Note: the PDK is modified. The flow below ran on IHP SG13G2 with a modified .lib file, in which the cells' delays, pin capacitances and power were randomly rescaled. The results are therefore not those of the original IHP SG13G2. The other PDK files (.lef, .gds, wire RC) are unchanged.

[config.mk]
export PLATFORM = ihp-sg13g2
export DESIGN_NAME = change_dispenser_flat
export DESIGN_NICKNAME = d
export VERILOG_FILES = /design/src/rtl/vm_pkg.sv /design/src/rtl/change_dispenser_if.sv /design/src/rtl/chg_coin_picker.sv /design/src/rtl/change_dispenser.sv /design/src/flat_wrapper.sv
export SDC_FILE = /design/constraint.sdc
export NUM_CORES = 1
export LEC_CHECK = 0
export BUFFER_PORTS_ARGS = -buffer_cell sg13g2_buf_4
export CORE_MARGIN = 25
export CORE_UTILIZATION = 52
export DETAILED_ROUTE_END_ITERATION = 6
export LIB_FILES = /design/modified/sg13g2_stdcell_typ_1p20V_25C.lib
export PLACE_DENSITY = 0.81
export SYNTH_ARGS = -nofsm -noshare
export SYNTH_HDL_FRONTEND = slang
export SYNTH_SLANG_ARGS = --single-unit
[constraint.sdc]
create_clock -name clk -period 1.5 [get_ports clk]
set_input_delay 0.3 -clock clk [delete_from_list [all_inputs] [get_ports clk]]
set_output_delay 0.3 -clock clk [all_outputs]
set_load 0.01 [all_outputs]
[src/rtl/vm_pkg.sv]
// rtl/vm_pkg.sv - coin codes, coin value helper and change dispenser state type
package vm_pkg;

    localparam logic [2:0] COIN_NONE = 3'b000;
    localparam logic [2:0] COIN_5    = 3'b001;
    localparam logic [2:0] COIN_10   = 3'b010;
    localparam logic [2:0] COIN_20   = 3'b100;

    typedef enum logic [1:0] {
        IDLE = 2'd0,
        PICK = 2'd1,
        PAY  = 2'd2,
        DONE = 2'd3
    } chg_state_t;

    // Monetary value of a one-hot coin code; anything else is worth nothing.
    function automatic logic [7:0] coin_value(input logic [2:0] coin);
        case (coin)
            COIN_5:  coin_value = 8'd5;
            COIN_10: coin_value = 8'd10;
            COIN_20: coin_value = 8'd20;
            default: coin_value = 8'd0;
        endcase
    endfunction

endpackage

[src/rtl/change_dispenser_if.sv]
// rtl/change_dispenser_if.sv - request, coin handshake and status bundle of the change dispenser
interface change_dispenser_if;

    logic       req;
    logic [7:0] change_in;
    logic       coin_ack;
    logic       refill;
    logic       busy;
    logic [2:0] coin_out;
    logic       coin_valid;
    logic       done_pay;
    logic       short_pay;
    logic [7:0] remain;
    logic [2:0] stock_empty;

    modport master (
        output req, change_in, coin_ack, refill,
        input  busy, coin_out, coin_valid, done_pay, short_pay, remain, stock_empty
    );

    modport slave (
        input  req, change_in, coin_ack, refill,
        output busy, coin_out, coin_valid, done_pay, short_pay, remain, stock_empty
    );

endinterface

[src/rtl/chg_coin_picker.sv]
// rtl/chg_coin_picker.sv - greedy choice of the largest payable coin that is in stock
module chg_coin_picker
    import vm_pkg::*;
(
    input  logic [7:0] remain,
    input  logic [2:0] avail,
    output logic [2:0] coin
);

    // Largest denomination first; 000 when nothing fits or nothing is in stock.
    always_comb begin
        coin = COIN_NONE;
        if (remain >= 8'd20 && avail[2]) begin
            coin = COIN_20;
        end else if (remain >= 8'd10 && avail[1]) begin
            coin = COIN_10;
        end else if (remain >= 8'd5 && avail[0]) begin
            coin = COIN_5;
        end
    end

endmodule

[src/rtl/change_dispenser.sv]
// rtl/change_dispenser.sv - converts a change amount into a stream of one-hot coins (CHG_STOCK_EN: finite stock)
module change_dispenser
    import vm_pkg::*;
#(
    parameter int STOCK_W    = 4,
    parameter int INIT_STOCK = 8
) (
    input  logic                 clk,
    input  logic                 reset_n,
    change_dispenser_if.slave    bus
);

    chg_state_t state_q, state_d;
    logic [7:0] remain_q, remain_d;
    logic       busy_q, busy_d;
    logic [2:0] coin_q, coin_d;
    logic       valid_q, valid_d;
    logic       done_q, done_d;
    logic       short_q, short_d;
    logic [2:0] avail;
    logic [2:0] pick;
    logic       not_mult5;

`ifdef CHG_STOCK_EN
    localparam logic [STOCK_W-1:0] INIT_VAL = STOCK_W'(INIT_STOCK);

    logic [STOCK_W-1:0] stock_q [3];
    logic [STOCK_W-1:0] stock_d [3];
    logic [2:0]         empty;

    // A denomination is eligible only while its counter is non-zero.
    always_comb begin
        for (int i = 0; i < 3; i++) begin
            empty[i] = (stock_q[i] == '0);
        end
    end

    assign avail           = ~empty;
    assign bus.stock_empty = empty;
`else
    localparam int unused_stock_cfg = STOCK_W + INIT_STOCK;

    logic unused_refill;

    assign unused_refill   = bus.refill;
    assign avail           = 3'b111;
    assign bus.stock_empty = 3'b000;
`endif

    assign not_mult5 = ((remain_q % 8'd5) != 8'd0);

    chg_coin_picker u_picker (
        .remain (remain_q),
        .avail  (avail),
        .coin   (pick)
    );

    // State and registered outputs; reset drops any pending coin and reloads stock.
    always_ff @(posedge clk) begin
        if (!reset_n) begin
            state_q  <= IDLE;
            remain_q <= 8'd0;
            busy_q   <= 1'b0;
            coin_q   <= COIN_NONE;
            valid_q  <= 1'b0;
            done_q   <= 1'b0;
            short_q  <= 1'b0;
`ifdef CHG_STOCK_EN
            for (int i = 0; i < 3; i++) begin
                stock_q[i] <= INIT_VAL;
            end
`endif
        end else begin
            state_q  <= state_d;
            remain_q <= remain_d;
            busy_q   <= busy_d;
            coin_q   <= coin_d;
            valid_q  <= valid_d;
            done_q   <= done_d;
            short_q  <= short_d;
`ifdef CHG_STOCK_EN
            for (int i = 0; i < 3; i++) begin
                stock_q[i] <= stock_d[i];
            end
`endif
        end
    end

    // Next-state and next-output decisions for the payout sequence.
    always_comb begin
        state_d  = state_q;
        remain_d = remain_q;
        busy_d   = busy_q;
        coin_d   = coin_q;
        valid_d  = valid_q;
        done_d   = 1'b0;
        short_d  = short_q;
`ifdef CHG_STOCK_EN
        for (int i = 0; i < 3; i++) begin
            stock_d[i] = stock_q[i];
        end
`endif
        case (state_q)
            IDLE: begin
                busy_d = 1'b0;
`ifdef CHG_STOCK_EN
                if (bus.refill) begin
                    for (int i = 0; i < 3; i++) begin
                        stock_d[i] = INIT_VAL;
                    end
                end
`endif
                if (bus.req) begin
                    remain_d = bus.change_in;
                    busy_d   = 1'b1;
                    short_d  = 1'b0;
                    state_d  = PICK;
                end
            end
            PICK: begin
                if (remain_q == 8'd0) begin
                    done_d  = 1'b1;
                    short_d = 1'b0;
                    state_d = DONE;
                end else if (not_mult5 || pick == COIN_NONE) begin
                    // Unpayable amount or out of suitable coins: leftover stays in remain.
                    done_d  = 1'b1;
                    short_d = 1'b1;
                    state_d = DONE;
                end else begin
                    coin_d  = pick;
                    valid_d = 1'b1;
                    state_d = PAY;
                end
            end
            PAY: begin
                if (bus.coin_ack) begin
                    remain_d = remain_q - coin_value(coin_q);
`ifdef CHG_STOCK_EN
                    for (int i = 0; i < 3; i++) begin
                        if (coin_q[i] && stock_q[i] != '0) begin
                            stock_d[i] = stock_q[i] - 1'b1;
                        end
                    end
`endif
                    coin_d  = COIN_NONE;
                    valid_d = 1'b0;
                    state_d = PICK;
                end
            end
            DONE: begin
                busy_d  = 1'b0;
                state_d = IDLE;
            end
            default: begin
                state_d = IDLE;
            end
        endcase
    end

    assign bus.busy       = busy_q;
    assign bus.coin_out   = coin_q;
    assign bus.coin_valid = valid_q;
    assign bus.done_pay   = done_q;
    assign bus.short_pay  = short_q;
    assign bus.remain     = remain_q;

endmodule

[src/flat_wrapper.sv]
// flat-port wrapper written by rule: the top's interface ports become plain ports
module change_dispenser_flat import vm_pkg::*;
#(
    parameter int STOCK_W    = 4,
    parameter int INIT_STOCK = 8
)
  (clk, reset_n, bus_req, bus_change_in, bus_coin_ack, bus_refill, bus_busy, bus_coin_out, bus_coin_valid, bus_done_pay, bus_short_pay, bus_remain, bus_stock_empty);
  change_dispenser_if bus_i ();
  input  logic clk;
  input  logic reset_n;
  input wire logic [$bits(bus_i.req)-1:0] bus_req;
  input wire logic [$bits(bus_i.change_in)-1:0] bus_change_in;
  input wire logic [$bits(bus_i.coin_ack)-1:0] bus_coin_ack;
  input wire logic [$bits(bus_i.refill)-1:0] bus_refill;
  output wire logic [$bits(bus_i.busy)-1:0] bus_busy;
  output wire logic [$bits(bus_i.coin_out)-1:0] bus_coin_out;
  output wire logic [$bits(bus_i.coin_valid)-1:0] bus_coin_valid;
  output wire logic [$bits(bus_i.done_pay)-1:0] bus_done_pay;
  output wire logic [$bits(bus_i.short_pay)-1:0] bus_short_pay;
  output wire logic [$bits(bus_i.remain)-1:0] bus_remain;
  output wire logic [$bits(bus_i.stock_empty)-1:0] bus_stock_empty;
  assign bus_i.req = bus_req;
  assign bus_i.change_in = bus_change_in;
  assign bus_i.coin_ack = bus_coin_ack;
  assign bus_i.refill = bus_refill;
  assign bus_busy = bus_i.busy;
  assign bus_coin_out = bus_i.coin_out;
  assign bus_coin_valid = bus_i.coin_valid;
  assign bus_done_pay = bus_i.done_pay;
  assign bus_short_pay = bus_i.short_pay;
  assign bus_remain = bus_i.remain;
  assign bus_stock_empty = bus_i.stock_empty;
  change_dispenser #(.STOCK_W(STOCK_W), .INIT_STOCK(INIT_STOCK)) u_core (.clk(clk), .reset_n(reset_n), .bus(bus_i));
endmodule
[ihp-sg13g2_excerpts/config.mk]
# From ihp-sg13g2/config.mk (excerpt)
# A value set with ?= is a default, which the design's own settings replace.
export DONT_USE_CELLS += \
sg13g2_lgcp_1 \
sg13g2_sighold \
sg13g2_slgcp_1 \
sg13g2_dfrbp_2
export MIN_ROUTING_LAYER    ?= Metal2
export MAX_ROUTING_LAYER    ?= Metal5
[ihp-sg13g2_excerpts/tech.lef]
# From ihp-sg13g2/lef/sg13g2_tech.lef (excerpt)
LAYER Metal1
  TYPE ROUTING ;
  DIRECTION HORIZONTAL ;
  PITCH 0.42 ;
  WIDTH 0.16 ;
END Metal1
LAYER Metal2
  TYPE ROUTING ;
  DIRECTION VERTICAL ;
  PITCH 0.48 ;
  WIDTH 0.20 ;
END Metal2
LAYER Metal3
  TYPE ROUTING ;
  DIRECTION HORIZONTAL ;
  PITCH 0.42 ;
  WIDTH 0.20 ;
END Metal3
LAYER Metal4
  TYPE ROUTING ;
  DIRECTION VERTICAL ;
  PITCH 0.48 ;
  WIDTH 0.20 ;
END Metal4
LAYER Metal5
  TYPE ROUTING ;
  DIRECTION HORIZONTAL ;
  PITCH 0.42 ;
  WIDTH 0.20 ;
END Metal5
# From ihp-sg13g2/lef/sg13g2_stdcell.lef (excerpt)
SITE CoreSite
  CLASS CORE ;
  SIZE 0.48 BY 3.78 ;
END CoreSite
[ihp-sg13g2_excerpts/setRC.tcl]
# From ihp-sg13g2/setRC.tcl (excerpt)
# Resistance in kohm and capacitance in pF, per um of wire. Final timing uses extracted values instead.
set_layer_rc -layer Metal2 -resistance 2.53519E-03 -capacitance 1.69121E-04
set_layer_rc -layer Metal3 -resistance 1.54329E-03 -capacitance 1.82832E-04
set_layer_rc -layer Metal4 -resistance 6.31424E-04 -capacitance 1.66454E-04
set_layer_rc -layer Metal5 -resistance 6.84051E-04 -capacitance 8.57431E-05
set_wire_rc -signal -resistance 2.07259E-03 -capacitance 1.73072E-04
set_wire_rc -clock -resistance 2.48603E-03 -capacitance 1.44812E-04
[ihp-sg13g2_excerpts/modified/cells.lib]
/* Modified .lib (not the original IHP SG13G2 values) */
/* Excerpt of the modified library that the flow read. It holds, for a selection of cell families,
   the type with the most instances after synthesis. It also covers part of the worst setup path
   after layout. Some of that path's arcs have their delay table, with only the index points near
   the path's slews and loads. Of an arc's conditions, only those that set its delay on the path are
   kept. The other tables are samples, cut to their first index points. Other cells, attributes and
   tables are omitted. */
/* /design/modified/sg13g2_stdcell_typ_1p20V_25C.lib (modified) */
library (sg13g2_stdcell_typ_1p20V_25C) {
  delay_model : table_lookup;
  capacitive_load_unit (1,pf);
  leakage_power_unit : "1pW";
  time_unit : "1ns";
  voltage_unit : "1V";
  input_threshold_pct_fall : 50;
  input_threshold_pct_rise : 50;
  nom_voltage : 1.2;
  output_threshold_pct_fall : 50;
  output_threshold_pct_rise : 50;
  slew_lower_threshold_pct_fall : 20;
  slew_lower_threshold_pct_rise : 20;
  slew_upper_threshold_pct_fall : 80;
  slew_upper_threshold_pct_rise : 80;
  power_lut_template (POWER_7x7ds1) {
    variable_1 : input_transition_time;
    variable_2 : total_output_net_capacitance;
  }
  lu_table_template (TIMING_DELAY_7x7ds1) {
    variable_1 : input_net_transition;
    variable_2 : total_output_net_capacitance;
  }
  power_lut_template (passive_POWER_7x1ds1) {
    variable_1 : input_transition_time;
  }
  cell (sg13g2_a21oi_1) {
    area : 9.072;
    cell_leakage_power : 212.927;
    pin (Y) {
      direction : "output";
      function : "!((A1*A2)+B1)";
      internal_power () {
        related_pin : "B1";
        rise_power (POWER_7x7ds1) {
          index_1 ("0.0186, 0.0966");
          index_2 ("0.001, 0.0234, 0.039");
          values ( \
            "0.00235911, 0.00282981, 0.00278639", \
            "0.00229658, 0.00256801, 0.00261854" \
          );
        }
      }
    }
    pin (A1) {
      direction : "input";
      capacitance : 0.00265225;
    }
    pin (A2) {
      direction : "input";
      capacitance : 0.00268355;
    }
    pin (B1) {
      direction : "input";
      capacitance : 0.0025329;
    }
  }
  cell (sg13g2_a221oi_1) {
    area : 14.5152;
    pin (Y) {
      direction : "output";
      function : "!((A1*A2)+(B1*B2)+C1)";
      timing () {
        related_pin : "A2";
        timing_sense : negative_unate;
        timing_type : combinational;
        when : "(A1 * !B1 * !B2 * !C1)";
        cell_fall (TIMING_DELAY_7x7ds1) {
          index_1 ("0.0966, 0.174, 0.3294");
          index_2 ("0.001, 0.0234, 0.039");
          values ( \
            "0.066295, 0.144496, 0.19383", \
            "0.0840555, 0.169556, 0.220336", \
            "0.110817, 0.211683, 0.267569" \
          );
        }
      }
    }
    pin (A1) {
      direction : "input";
      capacitance : 0.00261056;
    }
    pin (A2) {
      direction : "input";
      capacitance : 0.00264217;
    }
    pin (B1) {
      direction : "input";
      capacitance : 0.00257359;
    }
    pin (B2) {
      direction : "input";
      capacitance : 0.00265812;
    }
    pin (C1) {
      direction : "input";
      capacitance : 0.00251319;
    }
  }
  cell (sg13g2_and2_1) {
    area : 9.072;
    cell_leakage_power : 239.441;
    pin (X) {
      direction : "output";
      function : "(A*B)";
      timing () {
        related_pin : "A";
        timing_sense : positive_unate;
        timing_type : combinational;
        cell_rise (TIMING_DELAY_7x7ds1) {
          index_1 ("0.0186, 0.0966, 0.174");
          index_2 ("0.001, 0.0234, 0.039");
          values ( \
            "0.0841978, 0.171554, 0.227057", \
            "0.125079, 0.213671, 0.269077", \
            "0.151906, 0.241548, 0.297241" \
          );
        }
      }
    }
    pin (A) {
      direction : "input";
      capacitance : 0.00256799;
    }
    pin (B) {
      direction : "input";
      capacitance : 0.00256148;
    }
  }
  cell (sg13g2_buf_1) {
    area : 7.2576;
    cell_leakage_power : 126.865;
    pin (X) {
      direction : "output";
      function : "A";
      timing () {
        related_pin : "A";
        timing_sense : positive_unate;
        timing_type : combinational;
        cell_fall (TIMING_DELAY_7x7ds1) {
          index_1 ("0.0186, 0.0966");
          index_2 ("0.0234, 0.039");
          values ( \
            "0.0755237, 0.0999418", \
            "0.0994952, 0.123959" \
          );
        }
      }
    }
    pin (A) {
      direction : "input";
      capacitance : 0.00239919;
    }
  }
  cell (sg13g2_dfrbpq_1) {
    area : 48.9888;
    cell_leakage_power : 786.195;
    pin (Q) {
      direction : "output";
      function : "IQ";
    }
    pin (CLK) {
      direction : "input";
      capacitance : 0.00307434;
      internal_power () {
        rise_power (passive_POWER_7x1ds1) {
          index_1 ("0.0186, 0.0966");
          values ( \
            "0.0102735, 0.00991427" \
          );
        }
      }
    }
    pin (D) {
      direction : "input";
      capacitance : 0.00157578;
    }
    pin (RESET_B) {
      direction : "input";
      capacitance : 0.00564619;
    }
    ff (IQ,IQN) {
      clear : "RESET_B'";
      clocked_on : "CLK";
      next_state : "D";
    }
  }
  cell (sg13g2_dfrbpq_2) {
    area : 50.8032;
    pin (Q) {
      direction : "output";
      function : "IQ";
      timing () {
        related_pin : "CLK";
        timing_sense : non_unate;
        timing_type : rising_edge;
        cell_fall (TIMING_DELAY_7x7ds1) {
          index_1 ("0.0186, 0.0966");
          index_2 ("0.001, 0.0468");
          values ( \
            "0.175136, 0.240627", \
            "0.214592, 0.280008" \
          );
        }
      }
    }
    pin (CLK) {
      direction : "input";
      capacitance : 0.00308476;
    }
    pin (D) {
      direction : "input";
      capacitance : 0.00157984;
    }
    pin (RESET_B) {
      direction : "input";
      capacitance : 0.0056951;
    }
    ff (IQ,IQN) {
      clear : "RESET_B'";
      clocked_on : "CLK";
      next_state : "D";
    }
  }
  cell (sg13g2_inv_1) {
    area : 5.4432;
    cell_leakage_power : 119.076;
    pin (Y) {
      direction : "output";
      function : "!(A)";
      timing () {
        related_pin : "A";
        timing_sense : negative_unate;
        timing_type : combinational;
        cell_rise (TIMING_DELAY_7x7ds1) {
          index_1 ("0.0186, 0.0966, 0.174");
          index_2 ("0.001, 0.0234, 0.039");
          values ( \
            "0.0201534, 0.083199, 0.125574", \
            "0.0390367, 0.124831, 0.168895", \
            "0.0484701, 0.157809, 0.207012" \
          );
        }
      }
    }
    pin (A) {
      direction : "input";
      capacitance : 0.00243733;
    }
  }
  cell (sg13g2_mux2_1) {
    area : 18.144;
    cell_leakage_power : 537.019;
    pin (X) {
      direction : "output";
      function : "(!S*A0)+(S*A1)";
      timing () {
        related_pin : "S";
        timing_sense : negative_unate;
        timing_type : combinational;
        when : "(A0 * !A1)";
        cell_fall (TIMING_DELAY_7x7ds1) {
          index_1 ("0.0966, 0.174");
          index_2 ("0.001, 0.0234");
          values ( \
            "0.173712, 0.240377", \
            "0.195199, 0.261745" \
          );
        }
      }
      internal_power () {
        related_pin : "S";
        rise_power (POWER_7x7ds1) {
          index_1 ("0.0186, 0.0966");
          index_2 ("0.001, 0.0234, 0.039");
          values ( \
            "0.0127075, 0.0132403, 0.0132788", \
            "0.0125796, 0.0130854, 0.0131672" \
          );
        }
      }
    }
    pin (A0) {
      direction : "input";
      capacitance : 0.00280836;
    }
    pin (A1) {
      direction : "input";
      capacitance : 0.00291346;
    }
    pin (S) {
      direction : "input";
      capacitance : 0.00510081;
    }
  }
  cell (sg13g2_nand2_1) {
    area : 7.2576;
    cell_leakage_power : 182.803;
    pin (Y) {
      direction : "output";
      function : "!(A*B)";
    }
    pin (A) {
      direction : "input";
      capacitance : 0.00219331;
    }
    pin (B) {
      direction : "input";
      capacitance : 0.00226337;
    }
  }
  cell (sg13g2_nand2_2) {
    area : 10.8864;
    pin (Y) {
      direction : "output";
      function : "!(A*B)";
      timing () {
        related_pin : "B";
        timing_sense : negative_unate;
        timing_type : combinational;
        cell_fall (TIMING_DELAY_7x7ds1) {
          index_1 ("0.0966, 0.174, 0.3294");
          index_2 ("0.001, 0.0468");
          values ( \
            "0.0504728, 0.149735", \
            "0.0622391, 0.177499", \
            "0.0769452, 0.223081" \
          );
        }
      }
    }
    pin (A) {
      direction : "input";
      capacitance : 0.00424963;
    }
    pin (B) {
      direction : "input";
      capacitance : 0.00434198;
    }
  }
  cell (sg13g2_nor2_1) {
    area : 7.2576;
    cell_leakage_power : 85.4112;
    pin (Y) {
      direction : "output";
      function : "!(A+B)";
    }
    pin (A) {
      direction : "input";
      capacitance : 0.00249336;
    }
    pin (B) {
      direction : "input";
      capacitance : 0.00239363;
    }
  }
  cell (sg13g2_nor3_1) {
    area : 9.072;
    pin (Y) {
      direction : "output";
      function : "!(A+B+C)";
      timing () {
        related_pin : "A";
        timing_sense : negative_unate;
        timing_type : combinational;
        cell_rise (TIMING_DELAY_7x7ds1) {
          index_1 ("0.0186, 0.0966");
          index_2 ("0.001, 0.0234");
          values ( \
            "0.0598779, 0.21497", \
            "0.0798252, 0.236328" \
          );
        }
      }
    }
    pin (A) {
      direction : "input";
      capacitance : 0.002469;
    }
    pin (B) {
      direction : "input";
      capacitance : 0.00247825;
    }
    pin (C) {
      direction : "input";
      capacitance : 0.00237698;
    }
  }
  cell (sg13g2_o21ai_1) {
    area : 9.072;
    cell_leakage_power : 176.03;
    pin (Y) {
      direction : "output";
      function : "!((A1+A2)*B1)";
      timing () {
        related_pin : "A1";
        timing_sense : negative_unate;
        timing_type : combinational;
        cell_rise (TIMING_DELAY_7x7ds1) {
          index_1 ("0.0186, 0.0966");
          index_2 ("0.001, 0.0234");
          values ( \
            "0.0795414, 0.266116", \
            "0.113464, 0.304678" \
          );
        }
      }
    }
    pin (A1) {
      direction : "input";
      capacitance : 0.00293325;
    }
    pin (A2) {
      direction : "input";
      capacitance : 0.00290632;
    }
    pin (B1) {
      direction : "input";
      capacitance : 0.00279238;
    }
  }
  cell (sg13g2_or2_1) {
    area : 9.072;
    cell_leakage_power : 140.172;
    pin (X) {
      direction : "output";
      function : "(A+B)";
      timing () {
        related_pin : "A";
        timing_sense : positive_unate;
        timing_type : combinational;
        cell_rise (TIMING_DELAY_7x7ds1) {
          index_1 ("0.0186, 0.0966");
          index_2 ("0.001, 0.0234");
          values ( \
            "0.0512937, 0.11133", \
            "0.0851127, 0.145625" \
          );
        }
      }
    }
    pin (A) {
      direction : "input";
      capacitance : 0.00278969;
    }
    pin (B) {
      direction : "input";
      capacitance : 0.00259575;
    }
  }
  cell (sg13g2_tiehi) {
    area : 7.2576;
    cell_leakage_power : 103.358;
    pin (L_HI) {
      direction : "output";
      function : "1";
    }
  }
  cell (sg13g2_xnor2_1) {
    area : 14.5152;
    cell_leakage_power : 334.999;
    pin (Y) {
      direction : "output";
      function : "!(A^B)";
      timing () {
        related_pin : "A";
        timing_sense : non_unate;
        timing_type : combinational;
        cell_rise (TIMING_DELAY_7x7ds1) {
          index_1 ("0.0186, 0.0966");
          index_2 ("0.001, 0.0234");
          values ( \
            "0.0462367, 0.158453", \
            "0.0696471, 0.185796" \
          );
        }
      }
    }
    pin (A) {
      direction : "input";
      capacitance : 0.00522826;
    }
    pin (B) {
      direction : "input";
      capacitance : 0.00473213;
    }
  }
}
The following results are with the modified .lib, not the original.
Use of the excerpt's cells after synthesis:

Instances and area
* nor2_1: number 24, total area 174.2 sq um
* a21oi_1: number 22, total area 199.6 sq um
* o21ai_1: number 22, total area 199.6 sq um
* nand2_1: number 18, total area 130.6 sq um
* dfrbpq_1: number 17, total area 832.8 sq um
* mux2_1: number 12, total area 217.7 sq um
* nor3_1: number 11, total area 99.8 sq um
* inv_1: number 11, total area 59.9 sq um
* buf_1: number 10, total area 72.6 sq um
* and2_1: number 7, total area 63.5 sq um
* a221oi_1: number 5, total area 72.6 sq um
* xnor2_1: number 3, total area 43.5 sq um
* or2_1: number 2, total area 18.1 sq um
* nand2_2: number 1, total area 10.9 sq um
* tiehi: number 1, total area 7.3 sq um
* other types (20): number 64, total area 690.9 sq um
* total: number 230, total area 2893.6 sq um

Slew, load and delay along the final worst setup path:

With extracted wires. A load is pins plus wire; the timer also models wire resistance, so a delay can differ from the table's value at that load.

* kind: reg2reg
* clock arrival at the launching flip-flop: 0.1270 ns

Arc by arc
* dfrbpq_2: timing arc CLK->Q, transitions rise->fall, wire delay to the input 0.0000 ns, slew at the input 0.0297 ns, fanout 7, output load 0.0284 pF, arc delay 0.2197 ns, output arrival 0.3466 ns
* buf_1: timing arc A->X, transitions fall->fall, wire delay to the input 0.0004 ns, slew at the input 0.0588 ns, fanout 6, output load 0.0237 pF, arc delay 0.0882 ns, output arrival 0.4352 ns
* nor3_1: timing arc A->Y, transitions fall->rise, wire delay to the input 0.0002 ns, slew at the input 0.0560 ns, fanout 3, output load 0.0130 pF, arc delay 0.1531 ns, output arrival 0.5886 ns
* a221oi_1: timing arc A2->Y, transitions rise->fall, wire delay to the input 0.0001 ns, slew at the input 0.1524 ns, fanout 1, output load 0.0036 pF, arc delay 0.0886 ns, output arrival 0.6774 ns
* o21ai_1: timing arc A1->Y, transitions fall->rise, wire delay to the input 0.0000 ns, slew at the input 0.0620 ns, fanout 1, output load 0.0093 pF, arc delay 0.1686 ns, output arrival 0.8460 ns
* mux2_1: timing arc S->X, transitions rise->fall, wire delay to the input 0.0001 ns, slew at the input 0.1502 ns, fanout 1, output load 0.0053 pF, arc delay 0.2013 ns, output arrival 1.0474 ns
* a21oi_2: timing arc B1->Y, transitions fall->rise, wire delay to the input 0.0000 ns, slew at the input 0.0418 ns, fanout 3, output load 0.0282 pF, arc delay 0.0977 ns, output arrival 1.1452 ns
* nand2_2: timing arc B->Y, transitions rise->fall, wire delay to the input 0.0010 ns, slew at the input 0.1046 ns, fanout 4, output load 0.0215 pF, arc delay 0.0967 ns, output arrival 1.2429 ns
* mux2_1: timing arc S->X, transitions fall->rise, wire delay to the input 0.0002 ns, slew at the input 0.0708 ns, fanout 1, output load 0.0030 pF, arc delay 0.1455 ns, output arrival 1.3886 ns

* arrival time: 1.3887 ns
* data required time: 1.5023 ns
* path slack: 0.1136 ns

The following results are with the modified .lib, not the original.
==> results.py <==
metrics = {
    "detailed_routing": {
        "drcViolationCount": 0,
        "num_vias": 1735,
        "first_pass_iters": 4,
        "drt-vias-per-instance": 5.881,
        "final_antenna_net_count": 0,
        "wl_per_cell_um": 21.63,
        "drtIter0Drc": 123,
        "routed_wl_mm": 6.380,
    },
    "synthesis": {
        "yosysTopAreaCellShare": 0.2878,
        "synth_seq_cells": 17,
        "synth_area_leaders": "dfrbpq_1, mux2_1, a21oi_1, o21ai_1, nor2_1",
        "syn_inst": 230,
        "yosysSeqAreaShare": 0.2878,
        "ys.flop_type": "dfrbpq_1",
        "avgSynthCellArea_um2": 12.58,
        "ys.warnings.count": 1,
        "synth.distinct_cells": 35,
        "synth_area_um2": 2894,
        "yosysTopAreaCell": "dfrbpq_1",
    },
    "layout": {
        "fillerInstances": 304,
        "nets": 307,
        "seq_area_um2": 836.4,
        "antenna_cells": 0,
        "areaGrowthSynthToFinish_pct": 24.58,
        "layout-drive-gt1-share": 0.1627,
        "final_area_um2": 3605,
        "multi_input_area_um2": 1862,
    },
    "power_and_ir_drop": {
        "p_seq_frac": 0.411,
        "switching_share": 0.2975,
        "p_int_mw": 1.187,
        "power.density_nw_per_um2": 468.8,
        "vdd_drop_max_uv": 9304,
        "power_frac_clock": 0.172,
        "combPwrFrac": 0.417,
        "p_switching_mw": 0.5028,
        "p_leak_nw": 203.1,
    },
    "setup_path": {
        "crit_slowest_cell": "dfrbpq_2",
        "cp-end-kind": "register",
        "crit_arrival_ns": 1.39,
        "required_ns": 1.50,
        "critPathLaunchType": "register",
        "cp_common_cell": "mux2_1",
        "slowest_delay_ns": 0.22,
        "worstSetupPathType": "reg2reg",
        "critPathTopFamily": "compound AO/OA/AOI/OAI gates",
        "critPathBufInv": 1,
        "crit_fanout": 7,
        "crit_chain": "buf_1 -> nor3_1 -> a221oi_1 -> o21ai_1 -> mux2_1 -> a21oi_2 -> nand2_2 -> mux2_1",
    },
    "floorplanning": {
        "taps": 0,
        "die_h_um": 124.6,
        "start_util": 0.5451,
        "die_w_um": 124.6,
        "fp-row-count": 19,
        "die-area_um2": 15530,
        "placeableCoreArea_um2": 5309,
        "ios": 31,
    },
    "timing": {
        "drv_fanout": 0,
        "finClkSkew_ns": 0.005294,
        "setup-violations-final": 0,
        "fmax_ghz": 0.7213,
        "relSlewSlack": 0.9161,
        "slew_viol_final": 0,
        "min_period_ns": 1.386,
        "tightest_slew_ns": 0.2103,
        "period_share": 0.9243,
        "hold_violations": 0,
        "grt_setup_unrepaired": "no",
        "tns_ns": 0,
        "worst_slack_ns": 0.1136,
    },
    "global_routing": {
        "overflow": 0,
        "first_global_vias": 1799,
        "grtUsageTotal": 0.05997,
        "grt_max_degree": 9,
        "antenna_found_initial": 0,
        "grt_pass1_wl_mm": 10.83,
    },
    "status": {
        "status": "finished, final reports clean",
    },
    "placed_design": {
        "finalWeightedCongestion": 0.4819,
        "place_area_um2": 3496,
        "dp_slack_ns": 0.1159,
        "hpwl_mm": 4.989,
        "io_buffer_count": 26,
    },
    "clocking": {
        "cts_num_sinks": 17,
        "cts_setup_buffers": 0,
        "clk_path_buf_depth": 2,
        "clock-root-buffer": "buf_4",
        "cts_tree": "built",
        "cts_hold_buffers": 0,
        "cts_made_buffers": 5,
        "cts-resized-gates": 0,
        "htreeDepth": 2,
        "clk_pin_slew_worst_paths_ns": 0.03,
        "insertion_delay_ns": 0.13,
    },
    "min_path": {
        "worstHoldPathType": "reg2reg",
    },
    "flow_run": {
        "cap_violations": 0,
    },
}
==> cell usage in the layout (no fill, tap or decap), types with 12 or more instances in the layout <==
| master | instances |
|---|---|
| buf_4 | 31 |
| nor2_1 | 24 |
| buf_1 | 23 |
| a21oi_1 | 22 |
| o21ai_1 | 22 |
| nand2_1 | 18 |
| tiehi | 17 |
| dfrbpq_1 | 15 |
| mux2_1 | 12 |
==> synthesized netlist by cell type (all sizes together) (2+ instances only) <==
library cell   n
dfrbpq        17
nand3b         3
o21ai         22
nor2          24
mux2          13
buf           14
a221oi         5
a21o           3
nand2         19
nand3          6
nand2b        12
a22oi         11
a21oi         23
xnor2          3
or3            2
nor2b         13
nor3          11
or2            2
and3           2
and2           7
inv           12
==> final timing paths <==
kind / start / endpoint / slack [ns] / cells past startpoint
max: u_core.bus.remain[5]$_SDFFE_PN0P_ / u_core.bus.coin_out[0]$_SDFFE_PN0P_ / 0.11 / 8
min reg2reg: u_core.bus.busy$_SDFFE_PN0P_ / u_core.bus.busy$_SDFFE_PN0P_ / 0.30 / 2
min: u_core.bus.busy$_SDFFE_PN0P_ / u_core.bus.busy$_SDFFE_PN0P_ / 0.30 / 2
max reg2reg: u_core.bus.remain[5]$_SDFFE_PN0P_ / u_core.bus.coin_out[0]$_SDFFE_PN0P_ / 0.11 / 8
==> per-stage QoR <==
stage,utilization,hold slack [ns],cells,power (mW)
2_1_floorplan,-,0.2869,248,1.168
5_1_grt,0.6791,0.3087,295,1.803
6_report,0.6791,0.2976,295,1.690
3_3_place_gp,0.6586,0.2815,287,1.380
3_5_place_dp,0.6586,0.2888,287,1.389
4_1_cts,0.6774,0.2969,295,1.688
==> worst reg2reg max path, delay by kind of cell (launching register included) <==
family | cells | stage delay, ns
buffers and inverters | 1 | 0.09
multiplexers | 2 | 0.35
AND/OR/NAND/NOR | 2 | 0.25
flip-flops | 1 | 0.22
AO/OA/AOI/OAI | 3 | 0.36
==> cell families (layout without fill, tap and decap cells) <==
| logic type | count (synthesis) | after routing | synth area share |
|---|---|---|---|
| AND/OR/NAND/NOR | 104 | 104 | 0.3167 |
| AO/OA/AOI/OAI | 64 | 64 | 0.2225 |
| buffers and inverters | 26 | 73 | 0.06584 |
| flip-flops | 17 | 17 | 0.2878 |
| multiplexers | 13 | 13 | 0.08214 |
| XOR/XNOR | 4 | 4 | 0.02007 |
| other | 2 | 20 | 0.005016 |
==> registers in the layout (all words and copies together) (netlist names) <==
name / cells
u_core.bus.coin_valid: 1
u_core.bus.short_pay: 1
u_core.bus.coin_out: 3
u_core.bus.remain: 8
u_core.state_q: 2
u_core.bus.busy: 1
u_core.bus.done_pay: 1
==> power by group through the flow <==
stage / registers, mW / logic, mW / clock network, mW
2_1_floorplan: 0.708 / 0.460 / 0
3_3_place_gp: 0.696 / 0.684 / 0
3_5_place_dp: 0.698 / 0.691 / 0
4_1_cts: 0.693 / 0.696 / 0.299
5_1_grt: 0.703 / 0.779 / 0.321
6_report: 0.695 / 0.704 / 0.291
==> area by class of cell <==
class / instances / share of cell area
inverter: 12 / 0.01862
tie: 20 / 0.04026
sequential: 17 / 0.2320
timing repair buffer: 53 / 0.1651
clock buffer: 8 / 0.02768
multi-input combinational: 185 / 0.5164
==> metal layers <==
metal / up-vias / share of wire / global-route usage / wire (um)
Metal5: - / 0.0014 / 0 / 9
Metal2: 786 / 0.52 / 0.1507 / 3309
Metal3: 32 / 0.46 / 0.09549 / 2931
Metal1: 915 / - / - / -
Metal4: 2 / 0.021 / 0 / 131
Power figures use the tool's default switching activity.
